This design was run with modified .lib files in place of the original ASAP7 PDK's. Gate delays, capacitances and power were changed (see the excerpt below), so these are not the results of the original ASAP7. The PDK's .lef, .gds and wire RC files are unchanged.

`config.mk`:
```
export PLATFORM = asap7
export DESIGN_NAME = jk_drive_sequencer
export DESIGN_NICKNAME = d
export VERILOG_FILES = /design/src/rtl/jk_drive_sequencer.sv
export SDC_FILE = /design/constraint.sdc
export NUM_CORES = 1
export LEC_CHECK = 0
export BC_NLDM_LIB_FILES = /design/modified/asap7sc7p5t_AO_RVT_FF_nldm_211120.lib /design/modified/asap7sc7p5t_INVBUF_RVT_FF_nldm_220122.lib /design/modified/asap7sc7p5t_OA_RVT_FF_nldm_211120.lib /design/modified/asap7sc7p5t_SIMPLE_RVT_FF_nldm_211120.lib /design/modified/asap7sc7p5t_SEQ_RVT_FF_nldm_220123.lib
export BUFFER_PORTS_ARGS = -buffer_cell BUFx2_ASAP7_75t_R
export CORE_AREA = 1.2 1.2 9.6 9.8
export CORNER = BC
export DETAILED_ROUTE_END_ITERATION = 8
export DIE_AREA = 0 0 10.8 11
export PLACE_DENSITY_LB_ADDON = 0.3
export SETUP_SLACK_MARGIN = 30.0
export SLEW_MARGIN = 20
export SYNTH_ARGS = -nofsm -noshare
export SYNTH_HDL_FRONTEND = slang
export SYNTH_SLANG_ARGS = --single-unit
export TNS_END_PERCENT = 100
```
`constraint.sdc`:
```
# times in ps, capacitances in fF
create_clock -name clk -period 180 [get_ports clk]
set_input_delay 36 -clock clk [delete_from_list [all_inputs] [get_ports clk]]
set_output_delay 36 -clock clk [all_outputs]
set_load 2 [all_outputs]
```
`src/rtl/jk_drive_sequencer.sv`:
```
// Converts a FIFO of desired flop states into one-cycle J/K drive pulses for an external
// JK flop bank, then checks feedback. Define JK_TOGGLE_PREF_EN to resolve don't-cares to 1.
module jk_drive_sequencer #(
    parameter int WIDTH = 4,
    parameter int DEPTH = 4
) (
    input  logic             clk,
    input  logic             rst,
    input  logic             tgt_valid,
    input  logic [WIDTH-1:0] tgt_data,
    output logic             tgt_ready,
    output logic [WIDTH-1:0] j,
    output logic [WIDTH-1:0] k,
    input  logic [WIDTH-1:0] q_fb,
    output logic             done,
    output logic             err,
    input  logic             err_clr,
    output logic             busy,
    output logic [7:0]       xfer_count
);
    localparam int AW = (DEPTH > 1) ? $clog2(DEPTH) : 1;
    localparam int CW = $clog2(DEPTH + 1);

    typedef enum logic [1:0] {S_IDLE, S_DRIVE, S_CHECK} state_t;

    state_t           r_state;
    state_t           w_state_next;
    logic [WIDTH-1:0] r_mem [DEPTH];
    logic [AW-1:0]    r_wr_ptr;
    logic [AW-1:0]    r_rd_ptr;
    logic [CW-1:0]    r_count;
    logic [WIDTH-1:0] r_sh;
    logic [WIDTH-1:0] r_cur;
    logic [WIDTH-1:0] r_j;
    logic [WIDTH-1:0] r_k;
    logic             r_err;
    logic [7:0]       r_xfer;

    logic             w_full;
    logic             w_empty;
    logic             w_push;
    logic             w_pop;
    logic [WIDTH-1:0] w_head;
    logic [WIDTH-1:0] w_present;
    logic [WIDTH-1:0] w_j;
    logic [WIDTH-1:0] w_k;

    assign w_full    = (r_count == CW'(DEPTH));
    assign w_empty   = (r_count == '0);
    assign tgt_ready = !rst && !w_full;
    assign w_push    = tgt_valid && tgt_ready;
    assign w_pop     = !w_empty && ((r_state == S_IDLE) || (r_state == S_CHECK));
    assign w_head    = r_mem[r_rd_ptr];
    // In CHECK the flops have just updated, so their feedback is the freshest present state.
    assign w_present = (r_state == S_CHECK) ? q_fb : r_sh;

    generate
        for (genvar gi = 0; gi < WIDTH; gi++) begin : g_excite
`ifdef JK_TOGGLE_PREF_EN
            assign w_j[gi] = w_present[gi] | w_head[gi];
            assign w_k[gi] = ~(w_present[gi] & w_head[gi]);
`else
            assign w_j[gi] = ~w_present[gi] & w_head[gi];
            assign w_k[gi] = w_present[gi] & ~w_head[gi];
`endif
        end
    endgenerate

    always_ff @(posedge clk) begin
        if (w_push) r_mem[r_wr_ptr] <= tgt_data;
    end

    always_ff @(posedge clk) begin
        if (rst) begin
            r_wr_ptr <= '0;
            r_rd_ptr <= '0;
            r_count  <= '0;
        end else begin
            if (w_push) r_wr_ptr <= r_wr_ptr + AW'(1);
            if (w_pop)  r_rd_ptr <= r_rd_ptr + AW'(1);
            case ({w_push, w_pop})
                2'b10:   r_count <= r_count + CW'(1);
                2'b01:   r_count <= r_count - CW'(1);
                default: r_count <= r_count;
            endcase
        end
    end

    always_ff @(posedge clk) begin
        if (rst) r_state <= S_IDLE;
        else     r_state <= w_state_next;
    end

    always_comb begin
        w_state_next = r_state;
        case (r_state)
            S_IDLE:  if (!w_empty) w_state_next = S_DRIVE;
            S_DRIVE: w_state_next = S_CHECK;
            S_CHECK: w_state_next = w_empty ? S_IDLE : S_DRIVE;
            default: w_state_next = S_IDLE;
        endcase
    end

    always_comb begin
        done = (r_state == S_CHECK);
        busy = (r_state != S_IDLE) || !w_empty;
    end

    // Drive is only ever loaded on a pop, so j/k fall back to 0 (hold) after one cycle.
    always_ff @(posedge clk) begin
        if (rst) begin
            r_j   <= '0;
            r_k   <= '0;
            r_cur <= '0;
        end else if (w_pop) begin
            r_j   <= w_j;
            r_k   <= w_k;
            r_cur <= w_head;
        end else begin
            r_j   <= '0;
            r_k   <= '0;
        end
    end

    always_ff @(posedge clk) begin
        if (rst) begin
            r_sh   <= '0;
            r_err  <= 1'b0;
            r_xfer <= '0;
        end else begin
            if (r_state == S_CHECK) begin
                r_sh <= q_fb;
                if (r_xfer != 8'hFF) r_xfer <= r_xfer + 8'd1;
            end
            if ((r_state == S_CHECK) && (q_fb != r_cur)) r_err <= 1'b1;
            else if (err_clr)                           r_err <= 1'b0;
        end
    end

    assign j          = r_j;
    assign k          = r_k;
    assign err        = r_err;
    assign xfer_count = r_xfer;
endmodule

```
`asap7_excerpts/config.mk`:
```
# Some lines of asap7/config.mk
# The design's config.mk overrides what is set with ?=.
export DONT_USE_CELLS          = *x1p*_ASAP7* *xp*_ASAP7*
export DONT_USE_CELLS          += SDF* ICG*
export IO_PLACER_H             ?= M4
export IO_PLACER_V             ?= M5
export PLACE_DENSITY ?= 0.60
export MIN_ROUTING_LAYER       ?= M2
export MIN_CLK_ROUTING_LAYER   ?= M4
export MAX_ROUTING_LAYER       ?= M7
```
`asap7_excerpts/tech.lef`:
```
# Some lines of asap7/lef/asap7_tech_1x_201209.lef
LAYER M2
  TYPE ROUTING ;
  DIRECTION HORIZONTAL ;
  WIDTH 0.018 ;
  PITCH 0.045 0.036 ;
END M2
LAYER M3
  TYPE ROUTING ;
  DIRECTION VERTICAL ;
  PITCH 0.036 ;
  WIDTH 0.018 ;
END M3
LAYER M4
  TYPE ROUTING ;
  DIRECTION HORIZONTAL ;
  PITCH 0.048 ;
  WIDTH 0.024 ;
END M4
LAYER M5
  TYPE ROUTING ;
  DIRECTION VERTICAL ;
  PITCH 0.048 ;
  WIDTH 0.024 ;
END M5
LAYER M6
  TYPE ROUTING ;
  DIRECTION HORIZONTAL ;
  PITCH 0.064 ;
  WIDTH 0.032 ;
END M6
LAYER M7
  TYPE ROUTING ;
  DIRECTION VERTICAL ;
  PITCH 0.064 ;
  WIDTH 0.032 ;
  TYPE ROUTING ;
  DIRECTION VERTICAL ;
END M7
# Some lines of asap7/lef/asap7sc7p5t_28_R_1x_220121a.lef
SITE asap7sc7p5t
  CLASS CORE ;
  SIZE 0.054 BY 0.270 ;
END asap7sc7p5t
```
`asap7_excerpts/setRC.tcl`:
```
# Some lines of asap7/setRC.tcl
# Resistance in kohm and capacitance in fF, per um of wire. Final timing uses extracted values instead.
set_layer_rc -layer M2 -resistance 4.62311E-02 -capacitance 1.84542E-01
set_layer_rc -layer M3 -resistance 3.63251E-02 -capacitance 1.53955E-01
set_layer_rc -layer M4 -resistance 2.03083E-02 -capacitance 1.89434E-01
set_layer_rc -layer M5 -resistance 1.93005E-02 -capacitance 1.71593E-01
set_layer_rc -layer M6 -resistance 1.18619E-02 -capacitance 1.76146E-01
set_layer_rc -layer M7 -resistance 1.25311E-02 -capacitance 1.47030E-01
set_wire_rc -signal -resistance 3.23151E-02 -capacitance 1.73323E-01
set_wire_rc -clock -resistance 5.13971E-02 -capacitance 1.44549E-01
```
`asap7_excerpts/modified/cells.lib`:
```
/* Modified .lib (not the original ASAP7 values) */
/* An excerpt, not the whole library; the values are the modified ones that the flow read. It holds,
   for a selection of cell families, the type with the most total area after synthesis (run 1). It
   also covers part of the worst setup path after layout (run 1). Some of that path's arcs have
   their delay table, with only the index points near the path's slews and loads. The other tables
   are samples, cut to their first index points. All files have the units and conditions of the
   first. Other cells, attributes and tables are omitted. */
/* /design/modified/asap7sc7p5t_AO_RVT_FF_nldm_211120.lib (modified) */
library (asap7sc7p5t_AO_RVT_FF_nldm_211120) {
  delay_model : table_lookup;
  capacitive_load_unit (1,ff);
  leakage_power_unit : "1pW";
  time_unit : "1ps";
  voltage_unit : "1V";
  nom_voltage : 0.77;
  lu_table_template (delay_template_7x7_x1) {
    variable_1 : input_net_transition;
    variable_2 : total_output_net_capacitance;
  }
  cell (AO21x1_ASAP7_75t_R) {
    area : 0.08748;
    leakage_power () {
      value : 109.08;
    }
    pin (Y) {
      direction : output;
      function : "(A1 * A2) + (B)";
      timing () {
        related_pin : "A1";
        timing_sense : positive_unate;
        timing_type : combinational;
        cell_rise (delay_template_7x7_x1) {
          index_1 ("5, 10, 20");
          index_2 ("0.72, 1.44, 2.88");
          values ( \
            "17.1046, 20.2601, 25.912", \
            "18.3226, 21.4831, 27.1275", \
            "20.339, 23.5574, 29.2619" \
          );
        }
      }
    }
    pin (A1) {
      direction : input;
      capacitance : 0.471206;
      rise_capacitance : 0.471206;
      fall_capacitance : 0.464814;
    }
    pin (A2) {
      direction : input;
      capacitance : 0.481971;
      rise_capacitance : 0.481971;
      fall_capacitance : 0.481841;
    }
    pin (B) {
      direction : input;
      capacitance : 0.482192;
      rise_capacitance : 0.476382;
      fall_capacitance : 0.482192;
    }
  }
}
/* /design/modified/asap7sc7p5t_INVBUF_RVT_FF_nldm_220122.lib (modified) */
library (asap7sc7p5t_INVBUF_RVT_FF_nldm_211120) {
  lu_table_template (delay_template_7x7_x1) {
    variable_1 : input_net_transition;
    variable_2 : total_output_net_capacitance;
  }
  power_lut_template (power_template_7x7_x1) {
    variable_1 : input_transition_time;
    variable_2 : total_output_net_capacitance;
  }
  cell (BUFx3_ASAP7_75t_R) {
    area : 0.08748;
    pin (Y) {
      direction : output;
      function : "A";
      timing () {
        related_pin : "A";
        timing_sense : positive_unate;
        timing_type : combinational;
        cell_rise (delay_template_7x7_x1) {
          index_1 ("20, 40");
          index_2 ("1.44, 2.88");
          values ( \
            "22.4722, 24.8429", \
            "27.5437, 30.0025" \
          );
        }
        cell_fall (delay_template_7x7_x1) {
          index_1 ("5, 10");
          index_2 ("1.44, 2.88, 5.76");
          values ( \
            "17.2889, 19.5757, 23.433", \
            "19.5807, 21.8691, 25.7168" \
          );
        }
      }
    }
    pin (A) {
      direction : input;
      capacitance : 0.55481;
      rise_capacitance : 0.554693;
      fall_capacitance : 0.55481;
    }
  }
  cell (BUFx6f_ASAP7_75t_R) {
    area : 0.1458;
    leakage_power () {
      value : 242.665;
    }
    pin (Y) {
      direction : output;
      function : "A";
      timing () {
        related_pin : "A";
        timing_sense : positive_unate;
        timing_type : combinational;
        cell_fall (delay_template_7x7_x1) {
          index_1 ("5, 10");
          index_2 ("2.88, 5.76");
          values ( \
            "16.5602, 18.8761", \
            "18.9784, 21.2774" \
          );
        }
      }
    }
    pin (A) {
      direction : input;
      capacitance : 1.06653;
      rise_capacitance : 1.06653;
      fall_capacitance : 1.0637;
    }
  }
  cell (INVx1_ASAP7_75t_R) {
    area : 0.04374;
    leakage_power () {
      value : 32.29;
    }
    pin (Y) {
      direction : output;
      function : "!A";
      timing () {
        related_pin : "A";
        timing_sense : negative_unate;
        timing_type : combinational;
        cell_rise (delay_template_7x7_x1) {
          index_1 ("5, 10");
          index_2 ("0.72, 1.44");
          values ( \
            "4.27289, 5.8976", \
            "5.48885, 7.2811" \
          );
        }
      }
      internal_power () {
        related_pin : "A";
        rise_power (power_template_7x7_x1) {
          index_1 ("5, 10");
          index_2 ("0.72, 1.44, 2.88");
          values ( \
            "0.165481, 0.17043, 0.174491", \
            "0.15933, 0.162308, 0.165323" \
          );
        }
      }
    }
    pin (A) {
      direction : input;
      capacitance : 0.60167;
      rise_capacitance : 0.601637;
      fall_capacitance : 0.60167;
    }
  }
}
/* /design/modified/asap7sc7p5t_OA_RVT_FF_nldm_211120.lib (modified) */
library (asap7sc7p5t_OA_RVT_FF_nldm_211120) {
  lu_table_template (delay_template_7x7_x1) {
    variable_1 : input_net_transition;
    variable_2 : total_output_net_capacitance;
  }
  cell (OA211x2_ASAP7_75t_R) {
    area : 0.11664;
    leakage_power () {
      value : 204.358;
    }
    pin (Y) {
      direction : output;
      function : "(A1 * B * C) + (A2 * B * C)";
    }
    pin (A1) {
      direction : input;
      capacitance : 0.481638;
      rise_capacitance : 0.477609;
      fall_capacitance : 0.481638;
    }
    pin (A2) {
      direction : input;
      capacitance : 0.507673;
      rise_capacitance : 0.50736;
      fall_capacitance : 0.507673;
    }
    pin (B) {
      direction : input;
      capacitance : 0.388945;
      rise_capacitance : 0.388945;
      fall_capacitance : 0.382959;
    }
    pin (C) {
      direction : input;
      capacitance : 0.398062;
      rise_capacitance : 0.398062;
      fall_capacitance : 0.390836;
    }
  }
  cell (OA21x2_ASAP7_75t_R) {
    area : 0.10206;
    pin (Y) {
      direction : output;
      function : "(A1 * B) + (A2 * B)";
      timing () {
        related_pin : "A2";
        timing_sense : positive_unate;
        timing_type : combinational;
        cell_fall (delay_template_7x7_x1) {
          index_1 ("5, 10");
          index_2 ("1.44, 2.88, 5.76");
          values ( \
            "18.5799, 21.3134, 25.8493", \
            "20.1167, 22.7941, 27.326" \
          );
        }
      }
    }
    pin (A1) {
      direction : input;
      capacitance : 0.550338;
      rise_capacitance : 0.543007;
      fall_capacitance : 0.550338;
    }
    pin (A2) {
      direction : input;
      capacitance : 0.577156;
      rise_capacitance : 0.577156;
      fall_capacitance : 0.577095;
    }
    pin (B) {
      direction : input;
      capacitance : 0.566326;
      rise_capacitance : 0.566326;
      fall_capacitance : 0.560034;
    }
  }
}
/* /design/modified/asap7sc7p5t_SIMPLE_RVT_FF_nldm_211120.lib (modified) */
library (asap7sc7p5t_SIMPLE_RVT_FF_nldm_250407) {
  lu_table_template (delay_template_7x7) {
    variable_1 : input_net_transition;
    variable_2 : total_output_net_capacitance;
  }
  power_lut_template (power_template_7x7) {
    variable_1 : input_transition_time;
    variable_2 : total_output_net_capacitance;
  }
  cell (AND3x1_ASAP7_75t_R) {
    area : 0.08748;
    cell_leakage_power : 98.6579;
    leakage_power () {
      value : 98.6579;
    }
    pin (Y) {
      direction : output;
      function : "(A * B * C)";
      timing () {
        related_pin : "A";
        timing_sense : positive_unate;
        timing_type : combinational;
        cell_rise (delay_template_7x7) {
          index_1 ("5, 10, 20");
          index_2 ("0.72, 1.44, 2.88");
          values ( \
            "12.1861, 14.1667, 17.5486", \
            "13.1577, 15.1272, 18.5039", \
            "15.0834, 17.0633, 20.4506" \
          );
        }
      }
      internal_power () {
        related_pin : "C";
        rise_power (power_template_7x7) {
          index_1 ("5, 10");
          index_2 ("0.72, 1.44, 2.88");
          values ( \
            "0.329534, 0.338483, 0.349282", \
            "0.319817, 0.328669, 0.339502" \
          );
        }
      }
    }
    pin (A) {
      direction : input;
      capacitance : 0.516124;
      rise_capacitance : 0.515413;
      fall_capacitance : 0.516124;
    }
    pin (B) {
      direction : input;
      capacitance : 0.483833;
      rise_capacitance : 0.483833;
      fall_capacitance : 0.475008;
    }
    pin (C) {
      direction : input;
      capacitance : 0.509879;
      rise_capacitance : 0.509879;
      fall_capacitance : 0.500448;
    }
  }
  cell (NAND2x1_ASAP7_75t_R) {
    area : 0.08748;
    cell_leakage_power : 106.613;
    leakage_power () {
      value : 106.613;
    }
    pin (Y) {
      direction : output;
      function : "(!A) + (!B)";
    }
    pin (A) {
      direction : input;
      capacitance : 1.07898;
      rise_capacitance : 1.07898;
      fall_capacitance : 1.04531;
    }
    pin (B) {
      direction : input;
      capacitance : 1.08055;
      rise_capacitance : 1.07894;
      fall_capacitance : 1.08055;
    }
  }
  cell (NAND2x2_ASAP7_75t_R) {
    area : 0.1458;
    pin (Y) {
      direction : output;
      function : "(!A) + (!B)";
      timing () {
        related_pin : "B";
        timing_sense : negative_unate;
        timing_type : combinational;
        cell_fall (delay_template_7x7) {
          index_1 ("5, 10, 20");
          index_2 ("1.44, 2.88, 5.76");
          values ( \
            "4.36452, 5.66225, 8.16514", \
            "5.3229, 6.87771, 9.42791", \
            "6.43765, 8.49055, 11.7466" \
          );
        }
      }
    }
    pin (A) {
      direction : input;
      capacitance : 2.09909;
      rise_capacitance : 2.09909;
      fall_capacitance : 2.03619;
    }
    pin (B) {
      direction : input;
      capacitance : 2.22176;
      rise_capacitance : 2.21795;
      fall_capacitance : 2.22176;
    }
  }
  cell (NOR2x1_ASAP7_75t_R) {
    area : 0.08748;
    cell_leakage_power : 66.057;
    leakage_power () {
      value : 66.057;
    }
    pin (Y) {
      direction : output;
      function : "(!A * !B)";
      timing () {
        related_pin : "A";
        timing_sense : negative_unate;
        timing_type : combinational;
        cell_rise (delay_template_7x7) {
          index_1 ("5, 10");
          index_2 ("0.72, 1.44");
          values ( \
            "9.67885, 12.3736", \
            "11.4174, 14.1981" \
          );
        }
      }
    }
    pin (A) {
      direction : input;
      capacitance : 0.806186;
      rise_capacitance : 0.779035;
      fall_capacitance : 0.806186;
    }
    pin (B) {
      direction : input;
      capacitance : 0.817101;
      rise_capacitance : 0.817101;
      fall_capacitance : 0.81565;
    }
  }
  cell (OR3x1_ASAP7_75t_R) {
    area : 0.08748;
    cell_leakage_power : 80.8154;
    leakage_power () {
      value : 80.8154;
    }
    pin (Y) {
      direction : output;
      function : "(A) + (B) + (C)";
      timing () {
        related_pin : "A";
        timing_sense : positive_unate;
        timing_type : combinational;
        cell_rise (delay_template_7x7) {
          index_1 ("5, 10");
          index_2 ("0.72, 1.44, 2.88");
          values ( \
            "7.68886, 9.2909, 12.2937", \
            "8.77199, 10.3761, 13.3846" \
          );
        }
      }
    }
    pin (A) {
      direction : input;
      capacitance : 0.640621;
      rise_capacitance : 0.640621;
      fall_capacitance : 0.639418;
    }
    pin (B) {
      direction : input;
      capacitance : 0.600923;
      rise_capacitance : 0.589431;
      fall_capacitance : 0.600923;
    }
    pin (C) {
      direction : input;
      capacitance : 0.633343;
      rise_capacitance : 0.6205;
      fall_capacitance : 0.633343;
    }
  }
  cell (XOR2x2_ASAP7_75t_R) {
    area : 0.16038;
    cell_leakage_power : 164.029;
    leakage_power () {
      value : 164.029;
    }
    pin (Y) {
      direction : output;
      function : "(A * !B) + (!A * B)";
      timing () {
        related_pin : "A";
        timing_sense : non_unate;
        timing_type : combinational;
        cell_rise (delay_template_7x7) {
          index_1 ("5, 10, 20");
          index_2 ("1.44, 2.88, 5.76");
          values ( \
            "34.7369, 38.6246, 45.2426", \
            "36.9435, 40.8373, 47.454", \
            "40.781, 44.6781, 51.2989" \
          );
        }
      }
    }
    pin (A) {
      direction : input;
      capacitance : 0.985868;
      rise_capacitance : 0.909532;
      fall_capacitance : 0.985868;
    }
    pin (B) {
      direction : input;
      capacitance : 1.07092;
      rise_capacitance : 1.07092;
      fall_capacitance : 1.06445;
    }
  }
}
/* /design/modified/asap7sc7p5t_SEQ_RVT_FF_nldm_220123.lib (modified) */
library (asap7sc7p5t_SEQ_RVT_FF_nldm_220123) {
  lu_table_template (delay_template_7x7) {
    variable_1 : input_net_transition;
    variable_2 : total_output_net_capacitance;
  }
  power_lut_template (passive_power_template_7x1) {
    variable_1 : input_transition_time;
  }
  cell (DFFHQNx1_ASAP7_75t_R) {
    area : 0.2916;
    leakage_power () {
      value : 194.4;
    }
    pin (QN) {
      direction : output;
      function : "IQN";
      timing () {
        related_pin : "CLK";
        timing_sense : non_unate;
        timing_type : rising_edge;
        cell_rise (delay_template_7x7) {
          index_1 ("20, 40, 80");
          index_2 ("0.72, 1.44, 2.88");
          values ( \
            "51.9116, 56.4783, 63.9389", \
            "56.9886, 61.5636, 69.0216", \
            "63.5973, 68.172, 75.6315" \
          );
        }
      }
    }
    pin (CLK) {
      direction : input;
      capacitance : 0.51157;
      rise_capacitance : 0.5071;
      fall_capacitance : 0.51157;
      internal_power () {
        when : "(!D * !QN)";
        fall_power (passive_power_template_7x1) {
          index_1 ("5, 10");
          values ( \
            "0.788333, 0.78197" \
          );
        }
      }
    }
    pin (D) {
      direction : input;
      capacitance : 0.608923;
      rise_capacitance : 0.608923;
      fall_capacitance : 0.606871;
    }
    ff (IQN,IQNN) {
      clocked_on : "CLK";
      next_state : "!D";
    }
  }
}
```
Results with the modified .lib:
# ---- After elaboration in Yosys (flattened, before gate mapping)
# Memories as Yosys holds them, arrays and structs flattened. A register that Yosys moved wholly into a read port is not among the register bits.
# Index checks and enable logic that the tools add are counted.
dict set report op_classes {
  bitwise 17
  n_eq_ne 8
  mux 11
  reduce_logical 16
  n_addsub 5
}
# cell n
set ops {}
lappend ops {{inverter 1 bit} 9}
lappend ops {{adder 8 x 1 -> 8 bit (second input constant)} 1}
lappend ops {{AND 1 bit} 8}
lappend ops {{inequality test 8 bit (second input constant)} 1}
lappend ops {{two-way mux 2 bit} 3}
lappend ops {{case mux 2 bit (3 select lines)} 1}
lappend ops {{case mux 3 bit (2 select lines)} 1}
lappend ops {{nonzero test 2 bit} 3}
lappend ops {{two-way mux 1 bit} 5}
lappend ops {{adder 2 x 1 -> 2 bit (second input constant)} 2}
lappend ops {{equality test 2 x 1 -> 1 bit (second input constant)} 2}
lappend ops {{equality test 2 bit (second input constant)} 2}
lappend ops {{logical AND 1 bit} 4}
lappend ops {{two-way mux 4 bit} 1}
lappend ops {{inequality test 4 bit} 1}
lappend ops {{adder 3 x 1 -> 3 bit (second input constant)} 1}
lappend ops {{equality test 3 bit (second input constant)} 1}
lappend ops {{logical NOT 1 bit} 3}
lappend ops {{logical NOT 3 bit} 1}
lappend ops {{subtractor 3 x 1 -> 3 bit (second input constant)} 1}
lappend ops {{logical NOT 2 bit} 1}
lappend ops {{logical OR 1 bit} 2}
lappend ops {{inequality test 2 bit (second input constant)} 1}
lappend ops {{AND reduction 2 bit} 1}
lappend ops {{OR reduction 2 bit} 1}
dict set report totals {
  n_memories 1
  ram_bits 16
  output_inout_bits 20
  reg_bits 34
}
# name words width read_ports rd_clocked_by_memory_dff write_ports line_no
set memory_table {}
lappend memory_table {r_mem 4 4 1 1 1 28} ;# logic [WIDTH-1:0] r_mem [DEPTH];

# ---- Depth between registers and ports, before layout
# Gate-level depths: netlist (run 1).
dict set report logic_depth {
  ltp_word 6
  ltp_mapped 7
  ltp_nobuf 5
}

# ---- Least setup slack after synthesis (run 1)
# No wires, ideal clock.
dict set report synth_path {
  path_kind {register to register}
  start {reg r_count[0]}
  end {mem r_mem[0][0]}
  path_stages_with_launch 8
  required_ps 159.1
  path_buffers 3
  arrival_ps 179.8
  path_slack_ps -20.8
  path_cell_list {DFFHQNx1 > BUFx6f > NAND2x2 > OA211x2 > BUFx6f > BUFx12f > NAND3x2 > AO21x2}
}
dict set report synth_via {
  elab_chain_cells 6
}
# item line_no
set synth_rtl {}
lappend synth_rtl {{start, declared} 31} ;# logic [CW-1:0] r_count;
lappend synth_rtl {{start signal, assigned} 82} ;# 2'b10: r_count <= r_count + CW'(1);
lappend synth_rtl {{start signal, assigned} 83} ;# 2'b01: r_count <= r_count - CW'(1);
lappend synth_rtl {{start signal, assigned} 84} ;# default: r_count <= r_count;
lappend synth_rtl {{equality test 3 bit} 48} ;# assign w_full = (r_count == CW'(DEPTH));
lappend synth_rtl {{logical NOT 1 bit} 50} ;# assign tgt_ready = !rst && !w_full;
lappend synth_rtl {{logical AND 1 bit} 50}
lappend synth_rtl {{logical AND 1 bit} 51} ;# assign w_push = tgt_valid && tgt_ready;
lappend synth_rtl {{two-way mux 1 bit} 70} ;# if (w_push) r_mem[r_wr_ptr] <= tgt_data;
lappend synth_rtl {{two-way mux 1 bit (not written as such)} 70}
lappend synth_rtl {{end, declared} 28}
# Every way passes these cells.

# ---- Worst setup path in the final report (run 1)
dict set report layout_path {
  start {reg r_count[0]}
  end {out tgt_ready}
}
dict set report layout_via {
  elab_chain_cells 3
}
# item line_no
set layout_rtl {}
lappend layout_rtl {{equality test 3 bit} 48}
lappend layout_rtl {{logical NOT 1 bit} 50}
lappend layout_rtl {{logical AND 1 bit} 50}
lappend layout_rtl {{end, declared} 11} ;# output logic tgt_ready,
# Every way passes these cells.

# ---- Cells and area after synthesis (run 1), for the excerpt's cell types
# cell_type n total_area_um2
set synth_cells_by_type {}
lappend synth_cells_by_type {DFFHQNx1 52 15.163}
lappend synth_cells_by_type {AND3x1 27 2.362}
lappend synth_cells_by_type {INVx1 45 1.968}
lappend synth_cells_by_type {AO21x1 19 1.662}
lappend synth_cells_by_type {OA211x2 13 1.516}
lappend synth_cells_by_type {NAND2x1 14 1.225}
lappend synth_cells_by_type {NOR2x1 13 1.137}
lappend synth_cells_by_type {XOR2x2 5 0.802}
lappend synth_cells_by_type {BUFx6f 5 0.729}
lappend synth_cells_by_type {NAND2x2 3 0.437}
lappend synth_cells_by_type {OR3x1 5 0.437}
lappend synth_cells_by_type {OA21x2 3 0.306}
lappend synth_cells_by_type {BUFx3 2 0.175}
lappend synth_cells_by_type {{other types (19)} 65 7.552}
lappend synth_cells_by_type {{all cells} 271 35.473}

# ---- Worst setup path after layout (run 1), arc by arc
# Loads are pin plus wire capacitance. Wire resistance can move a delay away from a plain table lookup.
dict set report layout_launch {
  path_kind {register to output}
  launch_clk_at_ps 59.1
}
# cell_type arc edges input_wire_delay_ps in_slew_ps fanout output_load_fF arc_delay_ps out_arrival_ps
set layout_path_arcs {}
lappend layout_path_arcs {DFFHQNx1 {CLK to QN} {rise to rise} 0.0 44.4 2 1.47 62.4 121.5}
lappend layout_path_arcs {BUFx3 {A to Y} {rise to rise} 0.1 23.8 1 2.62 25.2 146.8}
lappend layout_path_arcs {NAND2x2 {B to Y} {rise to fall} 0.5 13.1 2 1.44 5.6 152.9}
lappend layout_path_arcs {BUFx3 {A to Y} {fall to fall} 0.1 6.8 1 0.62 16.8 169.8}
lappend layout_path_arcs {OA21x2 {A2 to Y} {fall to fall} 0.0 6.4 1 1.10 18.3 188.2}
lappend layout_path_arcs {BUFx6f {A to Y} {fall to fall} 0.0 7.9 1 2.12 17.3 205.6}
dict set report layout_capture {
  arrival_ps 205.8
  required_ps 144.0
  path_slack_ps -61.8
}

Results with the modified .lib:
==> metrics.txt, run 1 <==
Distinct cells, synth 32; Die Ht 11 µm; Core Rows 31; syn_area_per_cell 0.131 µm²; Setup WS post-layout -61.8 ps; power per cell area 20000 mW/mm²; Max Slew Vio Count 0; CORE AREA 69.6 µm²; Worst-Skew Late Latency 59 ps; Die ar. 119 µm²; Detailed Route WL 652 µm; maximum fanout along the worst path 2; Compound-Gate Fraction of Synth Area 17.7%; IO Pins 32; xor-xnor portion of the synthesized cell area 3.16%; most frequent cells in the layout 53 x BUFx3, 52 x DFFHQNx1, 40 x INVx1, 28 x BUFx6f, 25 x AND3x1; CTS tree built; R2R depth 7; fin crit period 242 ps; total power 0.000942 W; detailed-route via count 2540; Worst Hold Class in -> reg; CTS clk-pin slew, worst paths 47 ps; Hold Violations, Final 0; Adder-Cell Fraction of Synth Area 0%; worst hold start rst; sequential area share after synthesis 42.7%; CTS Sinks 52; Seq cells post-synth 52; hold slack final 8.84 ps; failing checks negative setup slack; Post-Synthesis Cells 271; Horiz. Die Dim 10.8 µm; Slew headroom 83.7%; critical path arrival 206 ps; status complete, but fails checks; drc violations 0; initial core utilization 51.0%; vias per std cell 6.00; hpwl dp 425 µm; H-tree levels 2; setup TNS -1399 ps; antenna cell count 0; Pre-Repair DR Iteration Count 2; unrepaired setup endpoints after global routing true; pin count of the biggest net entering global routing 21; number of port buffers 31; LEAKAGE 43.1 nW; syn nets 283; clk root buf BUFx2; Main synth FF type DFFHQNx1; Reg-to-Reg End r_mem[3][3]; CTS Buffer Depth 2; simple-gate portion of the synthesized area 25.4%; Max Cap Viol 0; Worst IR Drop VDD 4.60 mV; CP endpoint kind primary output; ratio of cells with drive above 1 in the final layout 49.6%; first-pass GRT wire length 1.05 mm; most common cell after layout, fill and taps aside BUFx3; Area growth syn-to-layout 32.8%; Global Route Usage Sum 6.75%; vias in the first global route 2369; Setup WS pre-CTS -8.47 ps; Worst Clk Skew 5.39 ps; critical path type reg -> out; largest family of logic cells by synthesized area simple AND/OR/NAND/NOR gates; reg2reg start r_count[0]; routed length per placed instance 1.54 µm; synthesized area 35.5 µm²; Worst-Margin Slew 52.1 ps; post-layout util 67.7%; Yosys warning count 1; Layout Nets 373; Final setup viols 57; FFs w/ async S/R, synth 0%; hold depth 3; global route overflow 0; fmax 4140 MHz; Worst Hold Endpoint xfer_count[7]; Worst Path Required 144 ps; final period utilization 134%; GP Congestion 0.540; filler cell count 325; number of DRC markers in iteration 0 63; reg2reg setup slack -39 ps; CP Launch Type flip-flop; Routed Antenna Nets 0; CTS buffer count 5
## per-stage QoR
stage          cells  cell area (µm²)
2_1_floorplan    271             36.2
5_1_grt          423             47.1
6_report         423             47.1
3_5_place_dp     369             39.9
3_3_place_gp     369             39.9
4_1_cts          415             45.6
## cell families after synthesis
group           Yosys count
simple gates             91
flops                    52
xor+xnor                  7
buf+inv                  61
compound gates           60
## worst max path at each step
stage	start	end	slack [ps]	depth (start not counted)
floorplan	r_count[0]	r_mem[3][0]	-17	7
global placement	r_count[1]	flip-flop	-7	5
detailed placement	r_count[1]	r_rd_ptr[1]	-8	5
CTS	r_count[1]	tgt_ready	-59	5
global route	r_count[0]	tgt_ready	-69	5
finish	r_count[0]	tgt_ready	-62	5
## flip-flops by register name (all words and copies together) (netlist names), named ones only
signal	cells
r_rd_ptr	2
r_state	2
r_cur	4
r_mem	16
r_count	3
xfer_count	8
j	4
r_wr_ptr	2
r_sh	4
err	1
k	4
## synthesized netlist by cell type, drive strengths merged, types with 2 or more instances
| library cell | count | area (µm²) |
|---|---|---|
| AND3 | 27 | 2.36 |
| AND5 | 2 | 0.233 |
| OR3 | 5 | 0.437 |
| AO21 | 35 | 3.30 |
| NOR2 | 13 | 1.14 |
| NAND2 | 17 | 1.66 |
| OR2 | 4 | 0.350 |
| INV | 45 | 1.97 |
| BUF | 16 | 1.94 |
| OA21 | 3 | 0.306 |
| OA211 | 13 | 1.52 |
| XNOR2 | 2 | 0.321 |
| OR4 | 3 | 0.306 |
| NOR3 | 4 | 0.642 |
| AND4 | 6 | 0.627 |
| NAND3 | 2 | 0.452 |
| XOR2 | 5 | 0.802 |
| AOI21 | 6 | 0.700 |
| AND2 | 7 | 0.671 |
| DFFHQN | 52 | 15.2 |
## cell type report
| class | instances | area (µm²) | share of cell area [%] |
|---|---|---|---|
| clock inverters | 1 | 0.0729 | 0.155 |
| clock buffers | 6 | 0.452 | 0.959 |
| flip-flops and latches | 52 | 15.2 | 32.2 |
| repair buffers | 98 | 10.1 | 21.5 |
| inverters | 45 | 2.13 | 4.52 |
| well taps | 62 | 1.81 | 3.84 |
| multi-input cells | 159 | 17.4 | 36.8 |
## worst max-delay path, cell delays in order (launching register included)
cell and delay [ps]:
DFFHQNx1 62, BUFx3 25, NAND2x2 6, BUFx3 17
OA21x2 18, BUFx6f 17
## layer usage
layer / wire length, µm / GRT usage [%] / part of all wire, %
M2: 251 / 14.5 / 38
M3: 327 / 14.1 / 50
M4: 52 / 2.26 / 8.0
M5: 21 / 1.70 / 3.2
M6: 0 / 0 / 0
M7: 0 / 0 / 0
## repair_timing
item | 4_1_cts | 5_1_grt
setup endpoints to repair | 69 | 72
setup buffers | 33 | 6
cloned | 1 | 1
hold endpoints to repair | 5 | 1
resized for setup | 62 | 17
pin swaps | 24 | 15
hold buffers | 5 | 1
## power by group
group | internal [W] | switching [W]
Clock | 0.0000359 | 0.000129
Combinational | 0.000104 | 0.0000963
Sequential | 0.000549 | 0.0000281
No activity file was read; power rests on OpenSTA's default activity.
==> run 2, diff against run 1 <==
--- a/config.mk
+++ b/config.mk
@@ -8,8 +8,9 @@
 export BC_NLDM_LIB_FILES = /design/modified/asap7sc7p5t_AO_RVT_FF_nldm_211120.lib /design/modified/asap7sc7p5t_INVBUF_RVT_FF_nldm_220122.lib /design/modified/asap7sc7p5t_OA_RVT_FF_nldm_211120.lib /design/modified/asap7sc7p5t_SIMPLE_RVT_FF_nldm_211120.lib /design/modified/asap7sc7p5t_SEQ_RVT_FF_nldm_220123.lib
 export BUFFER_PORTS_ARGS = -buffer_cell BUFx2_ASAP7_75t_R
-export CORE_AREA = 1.2 1.2 9.6 9.8
+export CORE_AREA = 1.2 1.2 8.9 9.1
 export CORNER = BC
 export DETAILED_ROUTE_END_ITERATION = 8
-export DIE_AREA = 0 0 10.8 11
+export DIE_AREA = 0 0 10.1 10.3
+export HOLD_SLACK_MARGIN = 2.0
 export PLACE_DENSITY_LB_ADDON = 0.3
 export SETUP_SLACK_MARGIN = 30.0
==> constraint.sdc (replaced) <==
# times in ps, capacitances in fF
create_clock -name clk -period 290 [get_ports clk]
set_input_delay 14.5 -clock clk [delete_from_list [all_inputs] [get_ports clk]]
set_output_delay 14.5 -clock clk [all_outputs]
set_load 2 [all_outputs]
Results with the modified .lib:
==> run 2 against run 1 <==
  * The run now ends clean
  * Clock power shrank 32%
  * Worst setup slack gained 110 ps
  * Power shrank 39%
  * First-iteration DRC count shrank 25%
  * Die area shrank 12%
  * Largest cell class unchanged
  * Critical endpoint is now done
  * Cell count shrank 12%
  * Clock skew shrank 0.54 ps
==> metrics.txt, run 2 (synthesis results as in run 1) <==
H-tree levels 2 (unchanged); Final setup viols 0 (was 57); part of the power in the clock network 19.7% (was 17.5%); most common cell after layout, fill and taps aside BUFx2 (was BUFx3); hold depth 4 (was 3); first-pass GRT wire length 938 µm (was 1.05 mm); Routed Antenna Nets 0 (unchanged); detailed-route via count 2249 (was 2540); Worst-Margin Slew 115 ps (was 52.1 ps); critical path arrival 229 ps (was 206 ps); sw power 0.000150 W (was 0.000253 W); power per cell area 14400 mW/mm² (was 20000 mW/mm²); IO Pins 32 (unchanged); Max Cap Viol 0 (unchanged); routed length per placed instance 1.54 µm (about the same); vias per std cell 6.06 (was 6.00); Largest register FFs 16 (unchanged); drc violations 0 (unchanged); unrepaired setup endpoints after global routing false (was true); GP Congestion 0.557 (was 0.540); CTS tree built (unchanged); Max Slew Vio Count 0 (unchanged); antenna cell count 0 (unchanged); Hold Violations, Final 0 (unchanged); most frequent cells in the layout 56 x BUFx2, 51 x DFFHQNx1, 45 x INVx1, 27 x AND3x1, 19 x AO21x1 (was 53 x BUFx3, 52 x DFFHQNx1, 40 x INVx1, 28 x BUFx6f, 25 x AND3x1); placed inst area 37.5 µm² (was 39.9 µm²); status finished, final reports clean (was complete, but fails checks); global route overflow 0 (unchanged); internal power 0.000421 W (was 0.000689 W); final period utilization 83.9%; fmax 4110 MHz; Placed Instances 343 (was 369); Worst Path Required 276 ps (was 144 ps); critical path type reg -> out (unchanged); filler cell count 327 (was 325); CTS clk-pin slew, worst paths 44 ps (was 47 ps); CORE AREA 57.6 µm² (was 69.6 µm²); post-CTS setup buffers 0 (was 33); total power 0.000571 W (was 0.000942 W); Worst-Skew Late Latency 59 ps (about the same); pin count of the biggest net entering global routing 24 (was 21); setup TNS 0 ps (was -1399 ps); Comb pwr share 16.7% (was 21.3%); LEAKAGE 31.2 nW (was 43.1 nW); CTS Buffer Depth 2 (unchanged); Layout Nets 326 (was 373); ratio of cells with drive above 1 in the final layout 36.8% (was 49.6%); Worst Clk Skew 4.84 ps (was 5.39 ps); vias in the first global route 2171 (was 2369); Area growth syn-to-layout 11.8% (was 32.8%); Global Route Usage Sum 6.88% (was 6.75%); fin cells 371 (was 423); Horiz. Die Dim 10.1 µm (was 10.8 µm); Die ar. 104 µm² (was 119 µm²); initial core utilization 61.6% (was 51.0%); fin crit period 243 ps; CP endpoint kind primary output (unchanged); Worst IR Drop VDD 3.10 mV (was 4.60 mV); Worst Hold Class in -> reg (unchanged); number of DRC markers in iteration 0 47 (was 63); hpwl dp 417 µm (was 425 µm); number of port buffers 31 (unchanged); clk root buf BUFx2 (unchanged); R2R depth 4 (was 7); Design Area, Final 39.7 µm² (was 47.1 µm²); CTS Sinks 52 (unchanged); most flop-heavy register r_mem (unchanged); maximum fanout along the worst path 16 (was 2); Die Ht 10.3 µm (was 11 µm); Pre-Repair DR Iteration Count 3 (was 2); CP Launch Type flip-flop (unchanged); switching fraction of total power 26.3% (was 26.9%); Core Rows 28 (was 31); CTS buffer count 5 (unchanged); Seq pwr share 63.6% (was 61.3%); Slew headroom 64.0% (was 83.7%); Detailed Route WL 571 µm (was 652 µm)
## run 2: cell count changes in the layout (fill, tap and decap cells not counted), sizes merged
cell	previous run	this run
BUF	104	60
INV	46	45
OR2	5	4
## run 2: timing repair
| action | in CTS | in global routing |
|---|---|---|
| hold buffers | 19 | 1 |
| endpoints found under the hold margin | 36 | 1 |
| setup endpoints to repair | 0 | 1 |
| resized for setup | 0 | 1 |
## run 2: power by group through the flow
stage                     Clock (W)  Combinational [W]  Sequential, W
after floorplan                   0          0.0000884       0.000365
final                      0.000113          0.0000952       0.000363
after detailed placement          0          0.0000908       0.000374
after global placement            0          0.0000894       0.000374
after global routing       0.000120           0.000101       0.000366
after CTS                  0.000113          0.0000951       0.000363
## run 2: cell type report
class	count	area (µm²)	area share (%)
multi-input combinational	158	16.4	41.3
sequential	52	15.2	38.3
timing repair buffer	52	3.81	9.59
inverter	45	1.97	4.96
tap	56	1.63	4.12
clock buffer	8	0.685	1.73
## run 2: metal layers
layer / wire length [µm] / part of all wire (%) / track usage, % / vias up
M4: 38 / 6.7 / 2.97 / 19
M1: - / - / - / 977
M5: 15 / 2.6 / 2.01 / 0
M6: 0 / 0 / 0 / 0
M2: 225 / 39 / 14.0 / 1168
M7: 0 / 0 / 0 / -
M3: 291 / 51 / 14.3 / 85
## run 2: worst max-delay path, stage by stage (launching register included)
cell,delay [ps]
DFFHQNx2,95
NAND2x1,29
INVx1,16
BUFx2,28
## run 2: final timing paths
check	start	slack (ps)	end
max	r_state[0]	47	done
min	tgt_data[1]	14	r_mem[1][1]
max reg2reg	r_count[0]	64	r_wr_ptr[0]
min reg2reg	r_state[1]	48	r_state[1]
## run 2: per-stage QoR
step	worst slack, ps	utilization (%)	hold slack, ps
after floorplan	89.2	-	15.0
after CTS	31.1	68.8	3.37
after global placement	65.5	65.2	32.7
final	46.7	68.9	14.0
after global routing	35.4	68.9	9.40
after detailed placement	63.5	65.2	33.2
==> run 3, diff against run 2 <==
Settings changed: CORE_AREA 1.2 1.2 8.9 9.1 to 1.2 1.2 9.6 9.8, DIE_AREA 0 0 10.1 10.3 to 0 0 10.8 11.
Clock period 290 ps to 210 ps, I/O delays scaled along.
Results with the modified .lib:
==> run 3 against run 2 <==
  * Clock-buffer cell count decreased by 2
  * Non-clock buffer count increased by 38
  * Critical path type unchanged
  * Register-to-register slack got worse by 66 ps
  * Critical path depth increased by 2
  * The flow now finishes with violations (negative setup slack)
  * Largest power group unchanged
  * Sequential share of layout area decreased by 4.6 points
==> metrics.txt, run 3 (synthesis results as in run 1) <==
ratio of cells with drive above 1 in the final layout 48.0% (was 36.8%); fmax 4550 MHz; CTS Buffer Depth 2 (unchanged); drc violations 0 (unchanged); filler cell count 340 (was 327); power per cell area 18000 mW/mm² (was 14400 mW/mm²); initial core utilization 51.0% (was 61.6%); Final setup viols 3 (was 0); global route overflow 0 (unchanged); Largest stage delay, worst path 72 ps (was 95 ps); Detailed Route WL 620 µm (was 571 µm); CTS buffer count 5 (unchanged); Max Cap Viol 0 (unchanged); CORE AREA 69.6 µm² (was 57.6 µm²); Area growth syn-to-layout 27.4% (was 11.8%); Worst Path Required 200 ps (was 276 ps); critical path type reg -> out (unchanged); final period utilization 105%; Horiz. Die Dim 10.8 µm (was 10.1 µm); Routed Antenna Nets 0 (unchanged); number of DRC markers in iteration 0 41 (was 47); critical path arrival 209 ps (was 229 ps); Pre-Repair DR Iteration Count 4 (was 3); CP endpoint kind primary output (unchanged); Die Ht 11 µm (was 10.3 µm); vias in the first global route 2272 (was 2171); Max Slew Vio Count 0 (unchanged); Worst-Margin Slew 56.4 ps (was 115 ps); most frequent cells in the layout 50 x DFFHQNx1, 49 x BUFx2, 42 x INVx1, 27 x BUFx3, 26 x AND3x1 (was 56 x BUFx2, 51 x DFFHQNx1, 45 x INVx1, 27 x AND3x1, 19 x AO21x1); GP Congestion 0.543 (was 0.557); CTS Sinks 52 (unchanged); Core Rows 31 (was 28); IO Pins 32 (unchanged); detailed-route via count 2457 (was 2249); antenna cell count 0 (unchanged); CP bufs+invs 3 (was 2); CP max-delay cell DFFHQNx1 (was DFFHQNx2); most common cell after layout, fill and taps aside DFFHQNx1 (was BUFx2); LEAKAGE 39.3 nW (was 31.2 nW); pin count of the biggest net entering global routing 21 (was 24); fin crit period 220 ps; Worst Clk Skew 6.66 ps (was 4.84 ps); Largest register FFs 16 (unchanged); Setup WS pre-CTS 16.3 ps (was 63.5 ps); Layout Nets 365 (was 326); CTS clk-pin slew, worst paths 49 ps (was 44 ps); vias per std cell 5.91 (was 6.06); H-tree levels 2 (unchanged); Worst-Skew Late Latency 61 ps (was 59 ps); hpwl dp 428 µm (was 417 µm); routed length per placed instance 1.49 µm (was 1.54 µm); setup TNS -12.1 ps (was 0 ps); CP Launch Type flip-flop (unchanged); most flop-heavy register r_mem (unchanged); number of port buffers 31 (unchanged); Worst Hold Class in -> reg (unchanged); Global Route Usage Sum 6.35% (was 6.88%); delay-heaviest family, CP flip-flops (unchanged); unrepaired setup endpoints after global routing true (was false); Setup WS post-layout -9.84 ps (was 46.7 ps); failing checks negative setup slack; CTS tree built (unchanged); Worst IR Drop VDD 4.36 mV (was 3.10 mV); Die ar. 119 µm² (was 104 µm²); total power 0.000814 W (was 0.000571 W); status complete, but fails checks (was finished, final reports clean); Slew headroom 82.4% (was 64.0%); maximum fanout along the worst path 2 (was 16); Hold Violations, Final 0 (unchanged); crit path cell chain BUFx6f -> AND3x4 -> AND3x1 -> INVx1 -> BUFx3 (was NAND2x1 -> INVx1 -> BUFx2); post-layout util 64.9% (was 68.9%); first-pass GRT wire length 985 µm (was 938 µm); clk root buf BUFx2 (unchanged)
[run 3: cell count changes in the layout (fill, tap and decap cells not counted), sizes merged]
cell	change
BUF	+36
INV	+2
OA211	+1
[run 3: path summary, 6_finish.rpt]
| path | endpoint | slack [ps] | start | depth (start not counted) |
|---|---|---|---|---|
| setup / recovery | busy | -10 | r_count[0] | 5 |
| hold reg to reg | flip-flop | 54 | r_rd_ptr[0] | 2 |
| hold / removal | r_mem[1][1] | 8 | tgt_data[1] | 4 |
| setup reg to reg | r_rd_ptr[1] | -2 | r_count[0] | 6 |
[run 3: what timing repair did]
action | CTS | global route
gates resized for setup | 25 | 21
pin swaps | 10 | 18
hold buffers | 19 | 0
hold endpoints to repair | 42 | 0
gates cloned | 2 | 0
setup buffers | 12 | 15
endpoints found under the setup margin | 41 | 57
[run 3: area by class of cell]
cell class	count	area [µm²]	area share, %
Timing Repair Buffer	90	8.34	18.5
Clock inverter	2	0.146	0.323
Inverter	45	2.04	4.52
Clock buffer	6	0.510	1.13
Tap cell	62	1.81	4.00
Sequential cell	52	15.2	33.6
Multi-Input combinational cell	159	17.2	38.0
[run 3: power breakdown]
group	switching (W)	internal, W	leakage, nW
logic	0.0000784	0.0000839	27.8
clock network	0.000116	0.0000396	0.420
registers	0.0000248	0.000471	11.0
total	0.000219	0.000595	39.3
[run 3: stage by stage]
stage / instances / cell area (µm²) / hold WS [ps]
after floorplan: 271 / 35.6 / 11.0
after global placement: 360 / 38.8 / 28.6
after detailed placement: 360 / 38.8 / 28.9
after CTS: 401 / 42.9 / 6.70
after global routing: 416 / 45.2 / 4.02
final: 416 / 45.2 / 8.20
[run 3: routing by layer]
layer | vias to the layer above | wire length (µm) | global-route usage, %
M7 | - | 0 | 0
M6 | 0 | 0 | 0
M5 | 0 | 15 | 1.70
M4 | 18 | 48 | 2.06
M3 | 102 | 302 | 13.1
M2 | 1278 | 254 | 13.9
M1 | 1059 | - | -
[run 3: worst min-delay path: cells and delay by family]
family / cells / cell delay [ps]
buf+inv: 3 / 53
compound gates: 1 / 25
